==> src/rtl/instr_fetch.sv <==
`default_nettype none
// ============================================================================
//  Module   : instr_fetch
//  Purpose  : Instruction fetch stage. It drives a word address to a
//             combinational-read instruction memory and registers the
//             returned word into a one-entry output slot for decode.
//             The stage supports backpressure, halt and branch/jump
//             redirect, and it counts the instructions that decode accepts.
//  Ports    : clk          - rising-edge clock
//             rst_n        - asynchronous active-low reset
//             mem_addr     - word address to memory (combinational)
//             mem_data     - memory read data for mem_addr, same cycle
//             redirect     - restart fetch at redirect_pc
//             redirect_pc  - redirect target word address
//             halt         - suppress new captures while high
//             instr        - registered instruction word
//             instr_pc     - registered word address of instr
//             instr_valid  - instr/instr_pc hold a valid instruction
//             instr_ready  - decode accepts instr this cycle
//             fetch_count  - count of accepted instructions (wraps)
//  Revision : 1.0 - initial release
// ============================================================================
module instr_fetch #(
   parameter logic [9:0] RESET_PC = 10'd0
) (
   input  logic        clk,
   input  logic        rst_n,
   output logic [9:0]  mem_addr,
   input  logic [31:0] mem_data,
   input  logic        redirect,
   input  logic [9:0]  redirect_pc,
   input  logic        halt,
   output logic [31:0] instr,
   output logic [9:0]  instr_pc,
   output logic        instr_valid,
   input  logic        instr_ready,
   output logic [15:0] fetch_count
);

   logic [9:0]  r_pc;
   logic [31:0] r_instr;
   logic [9:0]  r_instr_pc;
   logic        r_instr_valid;
   logic [15:0] r_fetch_count;

   logic        w_slot_free;
   logic        w_accept;
   logic        w_capture;

   // A redirect target bypasses the pc so the target is fetched in the
   // same cycle as the request. This gives a one-cycle redirect-to-valid path.
   assign mem_addr    = redirect ? redirect_pc : r_pc;

   assign w_slot_free = !r_instr_valid || instr_ready;
   assign w_accept    = r_instr_valid && instr_ready;
   // A redirect overrides a stalled slot. The unaccepted word is dropped.
   assign w_capture   = !halt && (w_slot_free || redirect);

   always_ff @(posedge clk or negedge rst_n) begin
      if (!rst_n) begin
         r_pc          <= RESET_PC;
         r_instr       <= 32'd0;
         r_instr_pc    <= 10'd0;
         r_instr_valid <= 1'b0;
         r_fetch_count <= 16'd0;
      end else begin
         // The count depends only on the handshake. A word that is accepted
         // on a redirect cycle still counts before the slot is replaced.
         if (w_accept) begin
            r_fetch_count <= r_fetch_count + 16'd1;
         end

         if (w_capture) begin
            r_instr       <= mem_data;
            r_instr_pc    <= mem_addr;
            r_instr_valid <= 1'b1;
            r_pc          <= mem_addr + 10'd1;   // wraps modulo 1024
         end else if (halt && redirect) begin
            // Record the target only. Fetch resumes there when the halt is released.
            r_pc          <= redirect_pc;
            r_instr_valid <= 1'b0;
         end else if (halt && w_slot_free) begin
            r_instr_valid <= 1'b0;
         end
         // The remaining case is a stalled slot without redirect. Everything holds.
      end
   end

   assign instr       = r_instr;
   assign instr_pc    = r_instr_pc;
   assign instr_valid = r_instr_valid;
   assign fetch_count = r_fetch_count;

endmodule
`default_nettype wire

==> config.mk <==
export PLATFORM = ihp-sg13g2
export DESIGN_NAME = instr_fetch
export DESIGN_NICKNAME = d
export VERILOG_FILES = /design/src/rtl/instr_fetch.sv
export SDC_FILE = /design/constraint.sdc
export NUM_CORES = 1
export LEC_CHECK = 0
export BUFFER_PORTS_ARGS = -buffer_cell sg13g2_buf_4
export CAP_MARGIN = 20
export CELL_PAD_IN_SITES_DETAIL_PLACEMENT = 0
export CELL_PAD_IN_SITES_GLOBAL_PLACEMENT = 2
export CORE_ASPECT_RATIO = 0.6
export CORE_MARGIN = 24
export CORE_UTILIZATION = 35
export DETAILED_ROUTE_END_ITERATION = 16
export PLACE_DENSITY_LB_ADDON = 0.1
export REMOVE_ABC_BUFFERS = 1
export SLEW_MARGIN = 25
export SYNTH_ARGS = -nofsm -noshare
export SYNTH_HDL_FRONTEND = slang
export SYNTH_SLANG_ARGS = --single-unit
==> constraint.sdc <==
create_clock -name clk -period 1.8 [get_ports clk]
set_clock_uncertainty 0.2 [all_clocks]
set_input_delay 0.36 -clock clk [delete_from_list [all_inputs] [get_ports clk]]
set_output_delay 0.36 -clock clk [all_outputs]
set_load 0.03 [all_outputs]
==> summary.md, run 1 <==
| Metric | Value |
|---|---|
| Core region area | 15500 um^2 |
| Most numerous cell in the Yosys netlist | sg13g2_dfrbpq_1 |
| Final setup violation count | 0 |
| Reg2reg path depth | 5 |
| DP Worst Slack | 0.0777 ns |
| Reported max-cap violation count | 0 |
| Number of synthesized register bits | 69 |
| Max stage delay cell, worst path | sg13g2_o21ai_1 |
| Largest cells by area after synthesis | sg13g2_dfrbpq_1 (60%), sg13g2_mux2_1 (16%), sg13g2_xnor2_1 (5.1%), sg13g2_nand3_1 (1.9%), sg13g2_nand4_1 (1.7%) |
| DP Area | 7470 um^2 |
| Fin. Hold Viols | 0 |
| Number of cells produced by synthesis | 239 |
| Largest stage delay on the critical path | 0.18 ns |
| Destination of the worst register-to-register timing path | instr[25]$_DFFE_PN0P_ |
| Arrival @ worst endpoint | 1.05 ns |
| Start point of the worst hold path | halt |
| Die extent in y | 146 um |
| Area enclosed by the die boundary | 31000 um^2 |
| Maximum vdd ir drop | 0.00573 V |
| Maximum number of pins on one net before global-route repair | 17 |
| Category of the worst setup path capture point | primary output |
| Number of buffers inserted by port buffering | 115 |
| Top-area cell type share of the netlist area | 59.9% |
| Most instantiated flip-flop cell in the synthesis netlist | sg13g2_dfrbpq_1 |
| Top-level port count | 116 |
| Metal2 wire length | 6090 um |
| Total number of yosys warnings | 1 |
| Pins over their fanout limit | 1 |
| Critical Path Start Type | input port |
| Min Clock Period, post-route | 1.61 ns |
| Data required, critical path | 1.24 ns |
| Antenna diode instance count | 0 |
| Critical Path Stages | 6 |
| Antenna Violating Nets Remaining | 0 |
| H-tree levels | 4 |
| Area of all placed cells without fillers | 8280 um^2 |
| Length of the first detailed-routing pass in iterations | 4 |
| Post-CTS Setup Repair Bufs | 0 |
| Critical path's most frequent cell | sg13g2_buf_4 |
| Setup CP Type | input port to primary output |
| WL Metal4 | 31 um |
| Worst reg2reg setup slack | 0.32 ns |
| Clock buffers created by TritonCTS | 17 |
| Global-route congestion overflow total | 0 |
| Total number of clock tree sinks | 69 |
| Synthesized cell area | 5650 um^2 |
| Status | finished, violations left |
| Dominant delay contributor by cell family on the critical path | buffers and inverters |
| Cts-stage hold buffer count | 0 |
| Endpoint, Worst Hold | instr_valid$_DFFE_PN0P_ |
| CP Max Fanout | 8 |
| Static leakage | 0.525 uW |
| GRT Util Overall | 5.70% |
| Starting Density | 36.5% |
| Fmax | 623 MHz |
| Share of synthesized area occupied by flip-flops and latches | 59.9% |
| Clock Pin Slew Worst Setup and Hold Paths | 0.03 ns |
| Worst Path Buf+Inv | 5 |
| Via count of the first global-routing pass | 2626 |
| Share of final-layout standard cells stronger than drive strength 1 | 36.0% |
| Violations in the final reports | max-fanout violations |
| Beginning of the worst register-to-register path | instr_valid$_DFFE_PN0P_ |
| Number of well-tap cells placed | 0 |
| Share of the clock period used by the worst path after layout | 89.2% |
| Via Count | 2200 |
| HPWL reported at the end of detailed placement | 10400 um |
| Library cell with the largest summed area after synthesis | sg13g2_dfrbpq_1 |
| Remaining max-slew budget at the tightest pin | 89.1% |
| Mean routed wirelength per cell | 30.8 um |
| Initial DRC Count | 74 |
| Insertion delay to the later sink of the worst-skew pair | 0.29 ns |
| RSZ-0062 raised after global routing | no |
| WL final | 12500 um |
| Number of cells traversed by the worst hold path | 2 |
| Number of antenna violations at the first check in global routing | 0 |
| Per-cell via count in the routed design | 5.42 |
| Most frequent cells after synthesis | sg13g2_dfrbpq_1 (69), sg13g2_mux2_1 (51), sg13g2_xnor2_1 (20) |
| CTS resizes | 0 |
| Filler cell count | 836 |
| Count of nets after finishing | 444 |
| Number of core rows | 25 |
| Width of the die | 212 um |
| Crit path cell chain | buf_4 > buf_8 > inv_2 > buf_1 > o21ai_1 > buf_4 |
| Cell area power density | 620 nW/um^2 |
| Wire length of the first global-routing pass | 19100 um |
| Pin slew with the least headroom to its limit | 0.273 ns |
| CTS tree | done |
| Metal3 WL | 6390 um |
| Pins Over Slew Limit | 0 |
| Kind of path behind the tightest hold check | input port to flip-flop |
| Post-synthesis area per instance | 23.6 um^2 |
| Routability Congestion | 0.533 |
| DRC violations left | 0 |
| Number of distinct library cell variants in the gate-level netlist after synthesis | 31 |
| Final setup margin | 0.195 ns |
| Clk Tree Root Cell | sg13g2_buf_8 |
| Bufs on Longest Clock Path | 2 |
| Synth-to-Final Area Change | 46.7% |
-- report_power, final --
group / internal (uW) / total, uW / switching, uW
clock network: 1350 / 1890 / 543
registers: 2330 / 2430 / 105
logic: 412 / 810 / 398
total: 4090 / 5130 / 1050
-- flip-flops by register name, indices dropped and copies added (netlist names) --
register,count
instr,32
instr_valid,1
r_pc,10
fetch_count,16
instr_pc,10
-- area by class of cell --
type                    instances  area (um^2)  area share, %
inverters                       6         34.5          0.416
repair buffers                149         1990           24.1
multi-input cells             154         2060           24.9
clock buffers                  17          749           9.05
clock inverters                11         59.9          0.723
flip-flops and latches         69         3380           40.8
-- routing by layer --
metal | vias up | part of all wire, % | global-route usage (%)
Metal1 | 1220 | - | -
Metal5 | - | 0 | 0
Metal3 | 6 | 51 | 10.7
Metal2 | 974 | 49 | 12.2
Metal4 | 0 | 0.25 | 0
-- how the worst max path moves through the flow --
stage / start / to
after floorplan: instr_ready / r_pc[7]$_DFFE_PN0P_
after global placement: redirect / r_pc[9]$_DFFE_PN0P_
after detailed placement: redirect / r_pc[9]$_DFFE_PN0P_
after CTS: redirect / mem_addr[0]
after global routing: redirect / mem_addr[0]
final: redirect / mem_addr[0]
-- cell usage in the layout (no fill, tap or decap) --
cell / n
sg13g2_nor4_2: 1
sg13g2_buf_4: 118
sg13g2_and2_2: 1
sg13g2_inv_1: 16
sg13g2_mux2_1: 51
sg13g2_a21oi_1: 5
sg13g2_and4_1: 2
sg13g2_dfrbpq_1: 69
sg13g2_a21o_1: 3
sg13g2_buf_8: 4
sg13g2_nor3_1: 1
sg13g2_nand4_1: 9
sg13g2_and4_2: 1
sg13g2_nor3_2: 1
sg13g2_a221oi_1: 1
sg13g2_inv_2: 1
sg13g2_o21ai_1: 6
sg13g2_xnor2_1: 20
sg13g2_xor2_1: 6
sg13g2_nor2b_1: 2
sg13g2_or2_1: 1
sg13g2_and2_1: 3
sg13g2_nand3b_1: 3
sg13g2_buf_1: 25
sg13g2_nand3_1: 12
sg13g2_buf_2: 3
sg13g2_and3_1: 2
sg13g2_buf_16: 16
sg13g2_nor2_1: 5
sg13g2_nand2_1: 12
sg13g2_nand2b_1: 4
sg13g2_a22oi_1: 2
-- cell families (layout without fill, tap and decap cells) --
family / after synthesis / in the layout / share of synthesized area, %
compound gates: 17 / 17 / 3.08
flops: 69 / 69 / 59.9
buf+inv: 16 / 183 / 3.57
simple gates: 60 / 60 / 10.4
mux: 51 / 51 / 16.4
xor+xnor: 26 / 26 / 6.68
-- through the flow --
| step | utilization [%] | setup TNS, ns | hold WS, ns | std cells | total power [uW] |
|---|---|---|---|---|---|
| 2_1_floorplan | - | -36.20 | 0.143 | 229 | 2850 |
| 3_3_place_gp | 48.3 | 0 | 0.0775 | 378 | 3280 |
| 3_5_place_dp | 48.3 | 0 | 0.0787 | 378 | 3280 |
| 4_1_cts | 53.5 | 0 | 0.0344 | 406 | 5200 |
| 5_1_grt | 53.5 | 0 | 0.0233 | 406 | 5350 |
| 6_report | 53.5 | 0 | 0.0426 | 406 | 5130 |
-- worst register-to-register path: cells and delay by family (launching register included) --
family,cells,stage delay [ns]
AOI/OAI and AO/OA,1,0.25
buffers and inverters,2,0.38
DFF,1,0.23
muxes,1,0.17
and+or+nand+nor,1,0.14
No activity file was read; power rests on OpenSTA's default activity.
==> run 2: changes to the inputs <==
CORE_UTILIZATION = 36   (was 35)
CTS_BUF_LIST = sg13g2_buf_4 sg13g2_buf_8   (was unset)
==> run 2 against run 1 <==
The run still ends with max-fanout violations unresolved. First-iteration DRC count increased by 38%. Via count increased by 0.41%. Hold slack improved by 0.047 ns. Die area decreased by 2.0%. Critical path type unchanged.
==> summary.md, run 2 (same netlist as run 1, synthesis figures left out) <==
| Metric | Value |
|---|---|
| Number of antenna violations at the first check in global routing | 0 |
| Final setup violation count | 0 |
| CTS tree | done |
| Wire length of the first global-routing pass | 18700 um |
| Starting Density | 37.0% |
| Number of standard cells in the layout, taps in and fillers out | 402 |
| Flip-flop count of the largest register after layout | 32 |
| Fin. Hold Viols | 0 |
| Share of the clock period used by the worst path after layout | 90.9% |
| WL Metal4 | 21 um |
| Violations in the final reports | max-fanout violations |
| Cts-stage hold buffer count | 0 |
| Static leakage | 0.525 uW |
| CP Max Fanout | 7 |
| Clock buffers created by TritonCTS | 17 |
| Pins Over Slew Limit | 0 |
| Worst reg2reg setup slack | 0.32 ns |
| Metal3 WL | 6120 um |
| Top-level port count | 116 |
| Maximum vdd ir drop | 0.00623 V |
| Antenna diode instance count | 0 |
| Post-CTS Setup Repair Bufs | 0 |
| Endpoint, Worst Hold | fetch_count[15]$_DFFE_PN0P_ |
| Destination of the worst register-to-register timing path | r_pc[7]$_DFFE_PN0P_ |
| CTS resizes | 0 |
| Area enclosed by the die boundary | 30400 um^2 |
| Commonest non-fill, non-tap cell in the layout | sg13g2_buf_4 |
| Status | finished, violations left |
| Arrival @ worst endpoint | 1.08 ns |
| Per-cell via count in the routed design | 5.50 |
| Count of nets after finishing | 440 |
| Commonest cells after routing, fill and taps aside | sg13g2_buf_4 (115), sg13g2_dfrbpq_1 (69), sg13g2_mux2_1 (51) |
| H-tree levels | 4 |
| Data required, critical path | 1.24 ns |
| Routability Congestion | 0.531 |
| Core region area | 15200 um^2 |
| Cell area power density | 556 nW/um^2 |
| Critical Path Start Type | input port |
| Width of the die | 210 um |
| Final setup margin | 0.164 ns |
| Tot Pwr | 4370 uW |
| Metal2 wire length | 6010 um |
| Global-route congestion overflow total | 0 |
| Number of buffers inserted by port buffering | 115 |
| Via Count | 2209 |
| Pin slew with the least headroom to its limit | 0.349 ns |
| Final worst hold slack | 0.0894 ns |
| Remaining max-slew budget at the tightest pin | 86.1% |
| Antenna Violating Nets Remaining | 0 |
| DRC violations left | 0 |
| Fmax | 611 MHz |
| HPWL reported at the end of detailed placement | 10100 um |
| Number of well-tap cells placed | 0 |
| GRT Util Overall | 5.64% |
| Setup CP Type | input port to primary output |
| Total number of clock tree sinks | 69 |
| Via count of the first global-routing pass | 2499 |
| Start point of the worst hold path | fetch_count[15]$_DFFE_PN0P_ |
| Category of the worst setup path capture point | primary output |
| Reg2reg path depth | 5 |
| DP Worst Slack | 0.0600 ns |
| Share of final-layout standard cells stronger than drive strength 1 | 35.6% |
| Insertion delay to the later sink of the worst-skew pair | 0.23 ns |
| Bufs on Longest Clock Path | 2 |
| Clock Pin Slew Worst Setup and Hold Paths | 0.03 ns |
| Mean routed wirelength per cell | 30.2 um |
| Kind of path behind the tightest hold check | flip-flop to flip-flop |
| Initial DRC Count | 102 |
| RSZ-0062 raised after global routing | no |
| Placed cell count | 374 |
| Min Clock Period, post-route | 1.64 ns |
| Number of core rows | 25 |
| Pins over their fanout limit | 1 |
| WL final | 12100 um |
| Clk Tree Root Cell | sg13g2_buf_8 |
| Beginning of the worst register-to-register path | r_pc[0]$_DFFE_PN0P_ |
| Die extent in y | 145 um |
| Number of cells traversed by the worst hold path | 1 |
| Reported max-cap violation count | 0 |
| Synth-to-Final Area Change | 39.1% |
| Maximum number of pins on one net before global-route repair | 17 |
| Length of the first detailed-routing pass in iterations | 4 |
==> run 2: worst max-delay path, stage by stage <==
cell	delay, ns
sg13g2_buf_4	0.09
sg13g2_buf_1	0.14
sg13g2_buf_1	0.17
sg13g2_nor2b_1	0.08
sg13g2_a21o_1	0.14
sg13g2_buf_4	0.10
==> run 2: through the flow <==
stage          utilization [%]  cell area, um^2  TNS [ns]
3_5_place_dp              48.5             7390         0
3_3_place_gp              48.5             7390         0
2_1_floorplan                -             5480    -36.20
5_1_grt                   51.5             7850         0
4_1_cts                   51.5             7850         0
6_report                  51.5             7850         0
==> run 2: layout make-up <==
type                            instances  area (um^2)
Clock buffer                           17          401
Clock inverter                         11         59.9
Sequential cell                        69         3380
Fill cell                             844         7390
Timing Repair Buffer                  145         1910
Multi-Input combinational cell        154         2060
Inverter                                6         34.5
==> run 2: how the worst max path moves through the flow <==
stage	start	end	slack (ns)
6_report	redirect	mem_addr[7]	0.16
5_1_grt	redirect	mem_addr[7]	0.09
4_1_cts	redirect	mem_addr[7]	0.17
3_5_place_dp	redirect	r_pc[7]$_DFFE_PN0P_	0.06
3_3_place_gp	redirect	r_pc[8]$_DFFE_PN0P_	0.1
2_1_floorplan	instr_ready	r_pc[7]$_DFFE_PN0P_	-1.08
==> run 2: report_power, final <==
part | internal, uW | switching, uW
sequential | 2330 | 107
combinational | 405 | 395
clock | 704 | 428
total | 3440 | 929
==> run 2: metal layers <==
| layer | global-route usage [%] | part of all wire (%) |
|---|---|---|
| Metal2 | 12.5 | 49 |
| Metal3 | 10.2 | 50 |
| Metal4 | 0 | 0.17 |
| Metal5 | 0 | 0 |
